==> src/rtl/decim_scheduler.sv <==
// -----------------------------------------------------------------------------
// decim_scheduler
//
// Shares one decimation datapath among NUM_CH sample sources. A round-robin
// arbiter grants at most one requesting channel per cycle and accepts its
// sample. Each channel keeps a phase counter against the decimation ratio R.
// Every R-th accepted sample of a channel is forwarded on data_out, tagged
// with its channel number. Ratio changes are staged in a pending register.
// They are committed during a single quiet HALT cycle in which no grant is
// made, and all phase counters restart from zero at that point.
//
// Ports
//   CLOCK_50   in   system clock, rising edge
//   reset      in   asynchronous, active-high reset
//   req        in   [NUM_CH]     per-channel request, held until own ack
//   data_in    in   [NUM_CH*DW]  channel i sample at [i*DW +: DW]
//   ack        out  [NUM_CH]     one-hot, one-cycle accept pulse
//   cfg_we     in   write strobe for cfg_ratio
//   cfg_ratio  in   [RW]         requested ratio (0 behaves as 1)
//   data_out   out  [DW]         decimated sample
//   ch_out     out  [clog2]      channel of data_out
//   valid_out  out  qualifier for data_out / ch_out
//   busy       out  ratio change pending or being applied
// -----------------------------------------------------------------------------
module decim_scheduler #(
  parameter int NUM_CH = 4,
  parameter int DW     = 16,
  parameter int RW     = 3
) (
  input  logic                       CLOCK_50,
  input  logic                       reset,
  input  logic [NUM_CH-1:0]          req,
  input  logic [NUM_CH*DW-1:0]       data_in,
  output logic [NUM_CH-1:0]          ack,
  input  logic                       cfg_we,
  input  logic [RW-1:0]              cfg_ratio,
  output logic [DW-1:0]              data_out,
  output logic [$clog2(NUM_CH)-1:0]  ch_out,
  output logic                       valid_out,
  output logic                       busy
);

  localparam int CW = $clog2(NUM_CH);

  localparam logic [0:0] ST_RUN  = 1'b0;
  localparam logic [0:0] ST_HALT = 1'b1;

  localparam logic [RW-1:0] RATIO_RST = RW'(2);

  // ---------------------------------------------------------------------------
  // Helper functions
  // ---------------------------------------------------------------------------

  // Effective ratio: a programmed ratio of zero behaves as one.
  function automatic logic [RW-1:0] eff_ratio(input logic [RW-1:0] r);
    return (r == '0) ? RW'(1) : r;
  endfunction

  // Round-robin pick: first eligible channel at or after ptr, wrapping.
  // Returns {found, index}. Offsets are scanned from farthest to nearest so
  // the nearest eligible channel is the one left in the result.
  function automatic logic [CW:0] rr_pick(input logic [NUM_CH-1:0] elig,
                                          input logic [CW-1:0]     ptr);
    logic [CW:0]   res;
    logic [CW-1:0] sel;
    int            idx;
    res = '0;
    for (int k = NUM_CH - 1; k >= 0; k--) begin
      idx = int'(ptr) + k;
      if (idx >= NUM_CH) idx = idx - NUM_CH;
      sel = CW'(idx);
      if (elig[sel]) res = {1'b1, sel};
    end
    return res;
  endfunction

  // Pointer advance modulo NUM_CH (NUM_CH need not be a power of two).
  function automatic logic [CW-1:0] next_ptr(input logic [CW-1:0] g);
    return (g == CW'(NUM_CH - 1)) ? '0 : g + CW'(1);
  endfunction

  // ---------------------------------------------------------------------------
  // State
  // ---------------------------------------------------------------------------
  logic [0:0]        r_state;
  logic [CW-1:0]     r_ptr;
  logic [RW-1:0]     r_ratio;
  logic [RW-1:0]     r_pend_ratio;
  logic              r_pend;
  logic [RW-1:0]     r_phase [NUM_CH];
  logic [NUM_CH-1:0] r_ack;
  logic [DW-1:0]     r_data;
  logic [CW-1:0]     r_ch;
  logic              r_valid;

  logic [NUM_CH-1:0] w_elig;
  logic [CW:0]       w_pick;
  logic              w_gnt_vld;
  logic [CW-1:0]     w_gnt;
  logic [RW-1:0]     w_last_phase;
  logic              w_emit;
  logic [DW-1:0]     w_samp [NUM_CH];

  // Unpack the flat sample bus into one word per channel.
  for (genvar gi = 0; gi < NUM_CH; gi++) begin : g_unpack
    assign w_samp[gi] = data_in[gi*DW +: DW];
  end

  // ---------------------------------------------------------------------------
  // Arbitration (combinational, from registered ack and ptr)
  // ---------------------------------------------------------------------------
  // The channel acked in the current cycle is masked out: its req may still
  // be high for one cycle while the requester reacts, and it must not be
  // granted twice for the same sample.
  assign w_elig       = req & ~r_ack;
  assign w_pick       = rr_pick(w_elig, r_ptr);
  assign w_gnt_vld    = w_pick[CW];
  assign w_gnt        = w_pick[CW-1:0];
  assign w_last_phase = eff_ratio(r_ratio) - RW'(1);
  assign w_emit       = (r_phase[w_gnt] == w_last_phase);

  // ---------------------------------------------------------------------------
  // Registered stage: grant, accept, decimate, config commit
  // ---------------------------------------------------------------------------
  always_ff @(posedge CLOCK_50 or posedge reset) begin
    if (reset) begin
      r_state      <= ST_RUN;
      r_ptr        <= '0;
      r_ratio      <= RATIO_RST;
      r_pend_ratio <= '0;
      r_pend       <= 1'b0;
      r_ack        <= '0;
      r_data       <= '0;
      r_ch         <= '0;
      r_valid      <= 1'b0;
      for (int i = 0; i < NUM_CH; i++) r_phase[i] <= '0;
    end else begin
      case (r_state)
        ST_RUN: begin
          if (w_gnt_vld) begin
            r_ack <= NUM_CH'(1) << w_gnt;
            r_ptr <= next_ptr(w_gnt);
            if (w_emit) begin
              r_data           <= w_samp[w_gnt];
              r_ch             <= w_gnt;
              r_valid          <= 1'b1;
              r_phase[w_gnt]   <= '0;
            end else begin
              r_phase[w_gnt]   <= r_phase[w_gnt] + RW'(1);
              r_valid          <= 1'b0;
            end
          end else begin
            r_ack   <= '0;
            r_valid <= 1'b0;
          end

          // A pending ratio (already registered) diverts to HALT; a write
          // arriving now only stages and halts on the following cycle.
          if (r_pend) r_state <= ST_HALT;
          if (cfg_we) begin
            r_pend_ratio <= cfg_ratio;
            r_pend       <= 1'b1;
          end
        end

        default: begin
          // Single quiet cycle: no grant, commit ratio, restart phases.
          // A write landing in this very cycle wins over the staged value.
          r_ack   <= '0;
          r_valid <= 1'b0;
          r_ratio <= cfg_we ? cfg_ratio : r_pend_ratio;
          r_pend  <= 1'b0;
          r_state <= ST_RUN;
          for (int i = 0; i < NUM_CH; i++) r_phase[i] <= '0;
        end
      endcase
    end
  end

  assign ack       = r_ack;
  assign data_out  = r_data;
  assign ch_out    = r_ch;
  assign valid_out = r_valid;
  assign busy      = r_pend | (r_state == ST_HALT);

endmodule

==> config.mk <==
export PLATFORM = asap7
export DESIGN_NAME = decim_scheduler
export DESIGN_NICKNAME = d
export VERILOG_FILES = /design/src/rtl/decim_scheduler.sv
export SDC_FILE = /design/constraint.sdc
export NUM_CORES = 1
export LEC_CHECK = 0
export ABC_AREA = 1
export ABC_CLOCK_PERIOD_IN_PS = 610
export BUFFER_PORTS_ARGS = -buffer_cell BUFx4_ASAP7_75t_R
export CAP_MARGIN = 20
export CORE_MARGIN = 2
export CORE_UTILIZATION = 50
export CORNER = TC
export CTS_CLUSTER_SIZE = 25
export DETAILED_ROUTE_END_ITERATION = 16
export PLACE_DENSITY = 0.78
export RECOVER_POWER = 50
export SYNTH_ARGS = -nofsm -noshare
export SYNTH_HDL_FRONTEND = slang
export SYNTH_SLANG_ARGS = --single-unit
==> constraint.sdc <==
# times in ps, capacitances in fF
create_clock -name CLOCK_50 -period 610 [get_ports CLOCK_50]
set_clock_uncertainty 20 [all_clocks]
set_input_delay 122 -clock CLOCK_50 [delete_from_list [all_inputs] [get_ports CLOCK_50]]
set_output_delay 122 -clock CLOCK_50 [all_outputs]
set_load 2 [all_outputs]
# Yosys cells after proc, flatten, opt, wreduce, memory -nomap -nowiden
# Cells that the tools add are included.
classes:
  add_sub_neg: 10
  mul: 0
  div_mod_pow: 0
  order_cmp: 10
  n_eq_ne: 2
  n_shift: 1
  muxes: 40
  bitwise: 7
  reduce_logical: 6
ops:
  columns: ["operator", "n"]
  rows:
  - ["two-way mux 12 bit", 3]
  - ["binary-select mux 16 bit (select 2 bit)", 1]
  - ["two-way mux 16 bit", 2]
  - ["two-way mux 3 bit", 9]
  - ["AND 12 bit", 1]
  - ["bitwise mux 12 bit", 1]
  - ["greater-or-equal comparator 3 bit (second input constant)", 4]
  - ["less-than comparator 2 x 3 -> 1 bit (second input constant)", 4]
  - ["NOT 12 bit", 1]
  - ["two-way mux 1 bit", 11]
  - ["two-way mux 2 bit", 5]
  - ["binary-select mux 1 bit (select 2 bit)", 4]
  - ["two-way mux 4 bit", 2]
  - ["subtractor 2 x 1 -> 2 bit (second input constant)", 4]
  - ["adder 2 x 2 -> 3 bit (second input constant)", 2]
  - ["binary-select mux 3 bit (select 2 bit)", 1]
  - ["demux 3 bit (select 2 bit)", 1]
  - ["AND 4 bit", 1]
  - ["NOT 4 bit", 1]
  - ["nonzero test 2 bit", 2]
  - ["<< shifter 1 x 2 -> 4 bit (first input constant)", 1]
  - ["adder 2 x 1 -> 3 bit (second input constant)", 1]
  - ["adder 3 x 1 -> 3 bit (second input constant)", 1]
  - ["== test 3 bit", 1]
  - ["other kinds (12)", 12]
totals:
  regBits: 45
  latch_bits: 0
  mem_bits_rw: 0
  rom_bits: 0
  inputBits: 74
  elab_cells: 89
  n_memories: 0

# Logic depth before layout (Yosys ltp)
# Gate-level depths: netlist (run 1).
logic_depth:
  word_depth: 19
  ltp_mapped: 18

# Worst setup path after synthesis (run 1)
# Ideal clock, no wire load.
synth_path:
  kind: "input -> register"
  start: "input req[1]"
  end: "register r_data[3] (netlist: data_out[3])"
  setup_ps: 18.8
  arrival_ps: 506.2
  required_ps: 571.2
  slack_ps: 65.0
  stages: 14
  n_path_buf: 1
  cell_sequence: "AOI21x1 > INVx1 > AOI21x1 > NOR2x1 > AOI21x1 > NAND2x1 > AO21x1 > AOI21x1 > NOR2x2 > XOR2x2 > NOR2x2 > NAND2x2 > BUFx6f > OA21x2"
synth_between:
  elab_chain_cells: 13
synth_lines:
  columns: ["item", "line_no", "rtl"]
  rows:
  - ["start: declaration", "32", "input logic [NUM_CH-1:0] req,"]
  - ["AND 4 bit *", "115", "assign w_elig = req & ~r_ack;"]
  - ["binary-select mux 1 bit (select 2 bit)", "72", "if (elig[sel]) res = {1'b1, sel};"]
  - ["two-way mux 1 bit (implied by the code)", "72", null]
  - ["two-way mux 3 bit (3 in a row)", "72", null]
  - ["two-way mux 3 bit *", "72", null]
  - ["NOT 2 -> 3 bit (implied by the code)", "120, 144", null]
  - ["binary-select mux 3 bit (select 2 bit)", "120", "assign w_emit = (r_phase[w_gnt] == w_last_phase);"]
  - ["two-way mux 3 bit (implied by the code) (2 in a row)", "120", null]
  - ["== test 3 bit", "120", null]
  - ["AND reduction 3 bit (no source line)", null, null]
  - ["end signal: assignment", "144", "r_data <= w_samp[w_gnt];"]
  - ["end: declaration", "92", "logic [DW-1:0] r_data;"]
# Mark *: on every way between the ends. The rest lies on a longest branch, timed or not. The select of a mux whose other input is x is not followed.
# A chain may end at the register's enable or synchronous reset.

# Worst setup path after layout (run 1)
layout_path:
  start: "register r_ptr[0]"
  end: "register r_phase[1] (netlist bit)"
layout_between:
  elab_chain_cells: 19
layout_lines:
  columns: ["item", "line_no", "rtl"]
  rows:
  - ["start: declaration", "86", "logic [CW-1:0] r_ptr;"]
  - ["start signal: assignment", "142", "r_ptr <= next_ptr(w_gnt);"]
  - ["adder 2 x 2 -> 3 bit", "69", "idx = int'(ptr) + k;"]
  - ["greater-or-equal comparator 3 bit or subtractor 2 x 1 -> 2 bit (tied branches)", "70", "if (idx >= NUM_CH) idx = idx - NUM_CH;"]
  - ["two-way mux 2 bit", "70", null]
  - ["binary-select mux 1 bit (select 2 bit)", "72", null]
  - ["two-way mux 1 bit (implied by the code)", "72", null]
  - ["two-way mux 3 bit (3 in a row)", "72", null]
  - ["two-way mux 3 bit *", "72", null]
  - ["branches (longest 10 deep; another with adder 3 x 1 -> 3 bit)", null, null]
  - ["end signal: indexed assignment", "149", "r_phase[w_gnt] <= r_phase[w_gnt] + RW'(1);"]
  - ["end: declaration", "90", "logic [RW-1:0] r_phase [NUM_CH];"]
# Mark *: on every way between the ends. The select of a mux whose other input is x is not followed.

==> results of run 1 <==
-- stage by stage --
step,util,worst slack [ps]
3_5_place_dp,0.6436,11.78
3_3_place_gp,0.6436,20.59
6_report,0.6546,26.93
5_1_grt,0.6546,3.846
2_1_floorplan,-,65.03
4_1_cts,0.6518,26.38
-- final cells by class --
type	instances	area, um^2
repair buffers	113	11.39
clock inverters	3	0.5103
well taps	76	2.216
flip-flops and latches	45	17.06
clock buffers	5	0.3645
fillers	607	36.93
tie cells	45	1.968
inverters	64	2.858
multi-input cells	310	33.64
-- layer usage --
layer,wire [um],vias up,track usage
M7,0,-,0
M6,0,0,0
M5,105,0,0.03038
M4,112,94,0.02559
M3,667,275,0.1542
M2,443,2363,0.1582
M1,-,1714,-
-- state kept, by name, summed over array words and instances, names as in the netlist, 2 cells and up --
name	flops
data_out	16
r_ratio	3
ch_out	2
r_phase	12
ack	4
r_ptr	2
r_pend_ratio	3
-- path summary, 6_finish.rpt --
| kind | startpoint | end | slack, ps | depth (start not counted) |
|---|---|---|---|---|
| setup / recovery | r_ptr[0] | r_phase[1] | 27 | 16 |
| hold / removal | r_ratio[0] | r_ratio[0] | 36 | 1 |
| setup reg to reg | r_ptr[0] | r_phase[1] | 27 | 16 |
| hold reg to reg | r_ratio[0] | r_ratio[0] | 36 | 1 |
| max in group asynchronous | reset | r_pend_ratio[0] | 338 | 3 |
| min in group asynchronous | reset | r_phase[7] | 101 | 2 |
-- placed cells by master, fill, tap and decap left out, types with 3 or more instances in the layout --
| cell type | instances |
|---|---|
| AO221x1 | 16 |
| TIEHIx1 | 45 |
| NAND2x2 | 4 |
| DFFASRHQNx1 | 45 |
| AO22x1 | 16 |
| XOR2x2 | 3 |
| BUFx2 | 7 |
| NAND2x1 | 65 |
| OA21x2 | 24 |
| BUFx4 | 97 |
| NAND3x1 | 12 |
| NOR2x1 | 44 |
| INVx1 | 61 |
| AOI21x1 | 37 |
| AO21x1 | 15 |
| OAI21x1 | 50 |
| AND2x2 | 5 |
| AND3x1 | 7 |
| BUFx3 | 12 |
-- critical path, stage by stage, from the launching register on --
cell,delay [ps]
DFFASRHQNx1,64
BUFx3,40
INVx3,35
AOI21x1,21
NOR2x1,20
NAND2x1,13
AOI22x1,17
OA21x2,46
INVx2,40
AOI21x1,29
NOR2x2,23
XOR2x2,59
INVx2,34
NAND2x1,30
NOR2x1,40
OAI21x1,26
OAI21x1,13
-- logic make-up (layout without fill, tap and decap cells) --
logic type	count (synthesis)	count (layout)	synth area share
AOI/OAI and AO/OA	165	165	0.3488
and+or+nand+nor	140	140	0.2451
buffers and inverters	81	185	0.08179
DFF	45	45	0.3087
xor gates and xnor gates	5	5	0.01478
other	1	45	0.0007916
-- cells in the mapped netlist (3+ instances only) --
cell and n:
NAND2x2 4, NAND3x1 12, AOI21x1 37, AO21x1 15, BUFx6f 3, AO22x1 16, AND3x1 7, NOR2x1 44
INVx1 61, NAND2x1 65, AND2x2 5, BUFx2 12, OAI21x1 50, AO221x1 16, XOR2x2 3, DFFASRHQNx1 45
OA21x2 24
==> impl_metrics.csv, run 1 <==
group,metric,value,unit
place,dp_cells,649,
yosys,synth_cell_types,30,
yosys,yosys.area.top_type,"DFFASRHQNx1",
yosys,yosys_warnings,1,
global_route,grt_first_pass_wirelength,2.098,mm
global_route,grt_use_total,0.07562,
routing,wl_per_cell,2.011,um
sta,fmax,1715,MHz
sta,slew_violations,0,
yosys,async_flop_share,1.000,
sta,holdWs,36.04,ps
min_path,hp-class,"flop to flop",
finish,drive_above_1_share,0.2838,
routing,antenna_left,0,
yosys,ys_ff_latch,45,
floorplan,num_io_pins,98,
clock_tree,cts.sinks,45,
place,portBuffers,97,
finish,fin_nets,658,
floorplan,core,106.9,um^2
yosys,netlist_area,55.26,um^2
yosys,synthTopCellsByArea,"DFFASRHQNx1, OAI21x1, NAND2x1",
outcome,status,"finished clean",
routing,drtPass1Iterations,4,
critical_path,crit_type,"flop to flop",
yosys,synth-main-ff-cell,"DFFASRHQNx1",
finish,syn_to_final_growth,26.68,%
routing,totalWireLength,1.329,mm
yosys,seq_area_frac_synth,0.3087,
sta,slew-limit-headroom,0.2721,
clock_tree,cts_tree,"done",
sta,setup_viol,0,
routing,drt-initial-drc-count,128,
sta,period_share,0.9559,
routing,drc,0,
place,gp_congestion,0.5954,
yosys,syn_inst,437,
global_route,grt_max_degree,38,
floorplan,num_rows,38,
yosys,syn-mean-instance-area,0.1264,um^2
sta,period_needed,583.1,ps
critical_path,crit_arrival,620,ps
flow_run,maxCapViolations,0,
finish,num_antenna_cells,0,
clock_tree,clockBufferDepth,2,
clock_tree,cts_setup_buffers,0,
clock_tree,cts_resized,0,
routing,via_count,4446,
critical_path,worstPathMaxFanout,13,
clock_tree,insertion_delay,60,ps
floorplan,die_w,14.51,um
floorplan,initial_core_util,0.5168,
yosys,netlist.area_leader.share,0.3087,
global_route,grt_pass1_vias,4167,
clock_tree,cts_max_level,2,
sta,worstMarginPinSlew,232.9,ps
place,postPlaceCellArea,68.82,um^2
clock_tree,path_clk_slew,46,ps
global_route,overflow,0,
finish,stdcell_area,70.00,um^2
routing,via_per_inst,6.726,
sta,hold_viol,0,
floorplan,fp.dieArea,210.6,um^2
clock_tree,cts_buffers,5,
place,place_hpwl,1.107,mm
floorplan,die-height,14.51,um
critical_path,cp_data_required_time,646,ps
critical_path,startpoint_type,"flop",
clock_tree,hold_buffers,0,
sta,rsz0062_at_grt,"false",
clock_tree,cts-root-buf,"BUFx2",
sta,setup_tns,0,ps
critical_path,critPathCaptureType,"flop",
finish,fin_cells,661,
Power of run 1 is left out: the tool's default activity adds up to more than one toggle a clock period on the data nets, which glitch-free logic cannot reach.
==> inputs of run 2 (changes only) <==
CORE_MARGIN = default   (was 2)
RECOVER_POWER = default   (was 50)
==> run 2 against run 1 <==
Routed wire length decreased by 4.1%. Core utilization fell by 0.72 points. First-iteration DRC count is 6.3% lower. Sequential share of layout area grew 0.14 points. Via count down 1.1%. Largest cell class unchanged. Hold slack got worse by 0.90 ps. Design area decreased by 0.58%. Fmax grew 3.6%.
==> impl_metrics.csv, run 2 (same netlist as run 1, synthesis figures left out) <==
group,metric,value,unit
sta,setup_viol,0,
clock_tree,cts.sinks,45,
clock_tree,hold_buffers,0,
critical_path,worstPathMaxFanout,27,
finish,num_antenna_cells,0,
critical_path,reg2reg_depth,16,
routing,via_per_inst,6.694,
routing,drt-initial-drc-count,120,
floorplan,num_rows,38,
finish,final_cell_mix,"BUFx4, NAND2x1, INVx1",
sta,period_share,0.9228,
critical_path,critPathMaxStageDelay,77,ps
clock_tree,cts_max_level,2,
clock_tree,clockBufferDepth,2,
finish,drive_above_1_share,0.2806,
routing,totalWireLength,1.275,mm
floorplan,die_w,12.51,um
sta,setup_tns,0,ps
sta,hold_viol,0,
clock_tree,path_clk_slew,47,ps
critical_path,reg2reg_slack,47,ps
place,place_hpwl,1.042,mm
clock_tree,insertion_delay,59,ps
finish,largest_reg_flops,16,
finish,syn_to_final_growth,25.94,%
sta,worstMarginPinSlew,139.2,ps
critical_path,r2r_start,"r_ptr[0]",
clock_tree,cts_buffers,5,
critical_path,cp_data_required_time,635,ps
flow_run,maxCapViolations,0,
floorplan,num_io_pins,98,
sta,period_needed,562.9,ps
critical_path,critPathCaptureType,"flop",
outcome,status,"finished clean",
critical_path,crit_slowest_cell,"DFFASRHQNx1",
place,gp_congestion,0.5883,
critical_path,path_cells,"BUFx3, AOI21x1, INVx1, AOI21x1, NOR2x1, AOI21x1, NAND2x1, AOI21x1, OAI21x1, NAND3x1, NAND2x1, NAND2x2, NOR2x2, NAND2x2, BUFx6f, OA21x2",
global_route,overflow,0,
critical_path,path_buf_inv,3,
min_path,hp-class,"flop to flop",
critical_path,setup.worst_path.start,"r_ptr[0]",
floorplan,die-height,12.51,um
routing,drtPass1Iterations,4,
clock_tree,cts_setup_buffers,0,
place,portBuffers,97,
clock_tree,cts-root-buf,"BUFx2",
critical_path,cp_common_cell,"AOI21x1",
finish,num-fill-cells,608,
global_route,grt_first_pass_wirelength,2.030,mm
finish,layout_commonest_cell,"BUFx4",
critical_path,crit_arrival,588,ps
floorplan,core,107.5,um^2
routing,drc,0,
routing,wl_per_cell,1.941,um
sta,slew_violations,0,
routing,antenna_left,0,
clock_tree,cts_resized,0,
floorplan,initial_core_util,0.5141,
clock_tree,cts_tree,"done",
global_route,grt_pass1_vias,4439,
critical_path,startpoint_type,"flop",
global_route,grt_max_degree,31,
routing,via_count,4398,
sta,fmax,1777,MHz
finish,fin_nets,654,
critical_path,crit_type,"flop to flop",
global_route,grt_use_total,0.1016,
sta,rsz0062_at_grt,"false",
critical_path,crit_path_end,"data_out[11]",
sta,slew-limit-headroom,0.5649,
critical_path,crit_family,"simple AND/OR/NAND/NOR gates",
floorplan,fp.dieArea,156.6,um^2
critical_path,path_depth,16,
critical_path,reg2reg_to,"data_out[11]",
run 2: layer usage:
layer / part of all wire / routed length, um / up-vias / GRT usage
M1: - / - / 1705 / -
M2: 0.33 / 423 / 2332 / 0.2188
M3: 0.51 / 651 / 275 / 0.2166
M4: 0.093 / 118 / 86 / 0.02682
M5: 0.065 / 83 / 0 / 0.03258
M6: 0 / 0 / 0 / 0
M7: 0 / 0 / - / 0
run 2: worst min-delay path by stage:
stage / startpoint / endpoint / slack (ps) / cells past startpoint
finish: r_ratio[0] / r_ratio[0] / 35 / 1
global route: r_ratio[0] / r_ratio[0] / 38 / 1
CTS: r_ratio[0] / r_ratio[0] / 36 / 1
detailed placement: r_ratio[0] / r_ratio[0] / 37 / 1
global placement: r_ratio[0] / r_ratio[0] / 38 / 1
floorplan: r_ratio[0] / r_ratio[0] / 35 / 1
run 2: area by class of cell:
type                            instances  area (um^2)  share of cell area
Multi-Input combinational cell        310        33.64              0.4833
Sequential cell                        45        17.06              0.2451
Timing Repair Buffer                  109        11.07              0.1590
Inverter                               64        2.872             0.04127
Tap cell                               76        2.216             0.03185
Tie cell                               45        1.968             0.02828
Clock buffer                            6       0.5686            0.008171
Clock inverter                          2       0.2041            0.002933
run 2: per-stage QoR:
| step | cells | instance area (um^2) | util | worst slack (ps) | hold slack [ps] |
|---|---|---|---|---|---|
| detailed placement | 649 | 68.82 | 0.6403 | 27.36 | 37.32 |
| global placement | 649 | 68.82 | 0.6403 | 32.36 | 37.72 |
| global route | 657 | 69.59 | 0.6475 | 25.11 | 37.82 |
| CTS | 657 | 69.59 | 0.6475 | 51.01 | 35.60 |
| floorplan | 481 | 57.18 | - | 65.03 | 35.39 |
| finish | 657 | 69.59 | 0.6475 | 47.11 | 35.14 |
Power of run 2 is left out for the same reason.
==> inputs of run 3 (changes only) <==
CELL_PAD_IN_SITES_DETAIL_PLACEMENT = 2   (was default)
CELL_PAD_IN_SITES_GLOBAL_PLACEMENT = 2   (was default)
CORE_UTILIZATION = 35   (was 50)
PLACE_DENSITY = 0.84   (was 0.78)
SLEW_MARGIN = 10   (was default)
==> run 3 against run 2 <==
Routed wire length is 19% higher. Flip-flop and latch count stayed put. Fmax is 4.0% lower. Design area is 0.80% higher. Setup slack worse by 23 ps. First-iteration DRC count is 9.2% lower.
==> impl_metrics.csv, run 3 (same netlist as run 1, synthesis figures left out) <==
group,metric,value,unit
global_route,overflow,0,
clock_tree,cts_tree,"done",
sta,fmax,1706,MHz
min_path,holdPathEnd,"r_ratio[0]",
global_route,grt_max_degree,25,
finish,layout_commonest_cell,"BUFx4",
floorplan,fp.dieArea,212.1,um^2
sta,rsz0062_at_grt,"false",
clock_tree,path_clk_slew,25,ps
floorplan,die_w,14.57,um
min_path,holdPathStages,1,
clock_tree,cts-root-buf,"BUFx4",
place,gp_congestion,0.5491,
routing,via_count,4504,
finish,post-route-util,0.4508,
place,portBuffers,97,
clock_tree,cts_buffers,5,
sta,slew-limit-headroom,0.5951,
sta,hold_viol,0,
global_route,grt_use_total,0.08964,
floorplan,num_rows,46,
finish,largest_reg_flops,16,
global_route,use_m4,0.02535,
min_path,hp-class,"flop to flop",
global_route,grt_use_m3,0.1941,
flow_run,maxCapViolations,0,
global_route,busiest_layer,"M3",
finish,fin_nets,655,
routing,drt-initial-drc-count,109,
critical_path,r2r_start,"r_ptr[0]",
sta,holdWs,37.11,ps
critical_path,crit_arrival,619,ps
global_route,grt_pass1_vias,4665,
routing,via_per_inst,6.682,
routing,drtPass1Iterations,4,
clock_tree,cts_max_level,2,
sta,period_share,0.9608,
floorplan,die-height,14.57,um
place,place_hpwl,1.255,mm
critical_path,crit_type,"flop to flop",
critical_path,startpoint_type,"flop",
floorplan,initial_core_util,0.3551,
place,pre_cts_ws,11.26,ps
critical_path,critPathCaptureType,"flop",
global_route,grt_first_pass_wirelength,2.399,mm
clock_tree,cts_resized,0,
finish,final_cell_mix,"BUFx4, NAND2x1, INVx1",
clock_tree,cts_setup_buffers,0,
critical_path,reg2reg_slack,24,ps
clock_tree,hold_buffers,0,
routing,wl_per_cell,2.245,um
clock_tree,clockBufferDepth,2,
sta,setup_viol,0,
critical_path,cp_data_required_time,643,ps
finish,syn_to_final_growth,26.94,%
finish,drive_above_1_share,0.2818,
min_path,hold_path_startpoint,"r_ratio[0]",
outcome,status,"finished clean",
sta,worstMarginPinSlew,129.6,ps
routing,totalWireLength,1.513,mm
floorplan,num_io_pins,98,
sta,setup_tns,0,ps
finish,num_antenna_cells,0,
critical_path,worstPathMaxFanout,13,
floorplan,core,155.6,um^2
critical_path,reg2reg_to,"r_phase[2]",
critical_path,reg2reg_depth,16,
sta,fin_ws,23.89,ps
clock_tree,cts.sinks,45,
sta,slew_violations,0,
global_route,grt_util_m2,0.1859,
routing,antenna_left,0,
sta,period_needed,586.1,ps
clock_tree,insertion_delay,59,ps
routing,drc,0,
-- run 3: how the worst max path moves through the flow --
stage / from / endpoint / slack, ps / depth (start not counted)
after floorplan: req[1] / data_out[3] / 65 / 14
after global placement: req[1] / r_phase[2] / 25 / 16
after detailed placement: req[1] / r_phase[2] / 11 / 16
after CTS: r_ptr[0] / r_phase[2] / 26 / 16
after global routing: r_ptr[0] / r_phase[1] / 4 / 16
final: r_ptr[0] / r_phase[2] / 24 / 16
-- run 3: critical path, cell delays in order, from the launching register on --
cell,delay [ps]
DFFASRHQNx1,58
BUFx3,38
INVx3,35
AOI21x1,23
NOR2x1,23
NOR2x1,23
AOI21x1,41
NAND2x2,33
AO21x1,31
AOI21x1,18
NOR2x2,23
XOR2x2,59
INVx2,33
NAND2x1,30
NOR2x1,42
OAI21x1,27
OAI21x1,12
-- run 3: final cells by class --
cell class                      instances  area, um^2
Tap cell                               92       2.683
Clock buffer                            7      0.7582
Timing Repair Buffer                  110       11.10
Sequential cell                        45       17.06
Inverter                               64       2.872
Fill cell                            1046       85.45
Tie cell                               45       1.968
Multi-Input combinational cell        310       33.64
Clock inverter                          1     0.07290
-- run 3: metal layers --
metal,part of all wire,wire [um],vias up
M4,0.063,95,84
M5,0.057,86,0
M7,0,0,-
M6,0,0,0
M3,0.51,778,199
M2,0.36,552,2514
M1,-,-,1707
-- run 3: metrics by stage --
stage	instances	area, um^2
after global placement	666	69.31
after floorplan	481	57.18
final	674	70.14
after global routing	674	70.14
after CTS	674	70.14
after detailed placement	666	69.31
Power of run 3 is left out for the same reason.
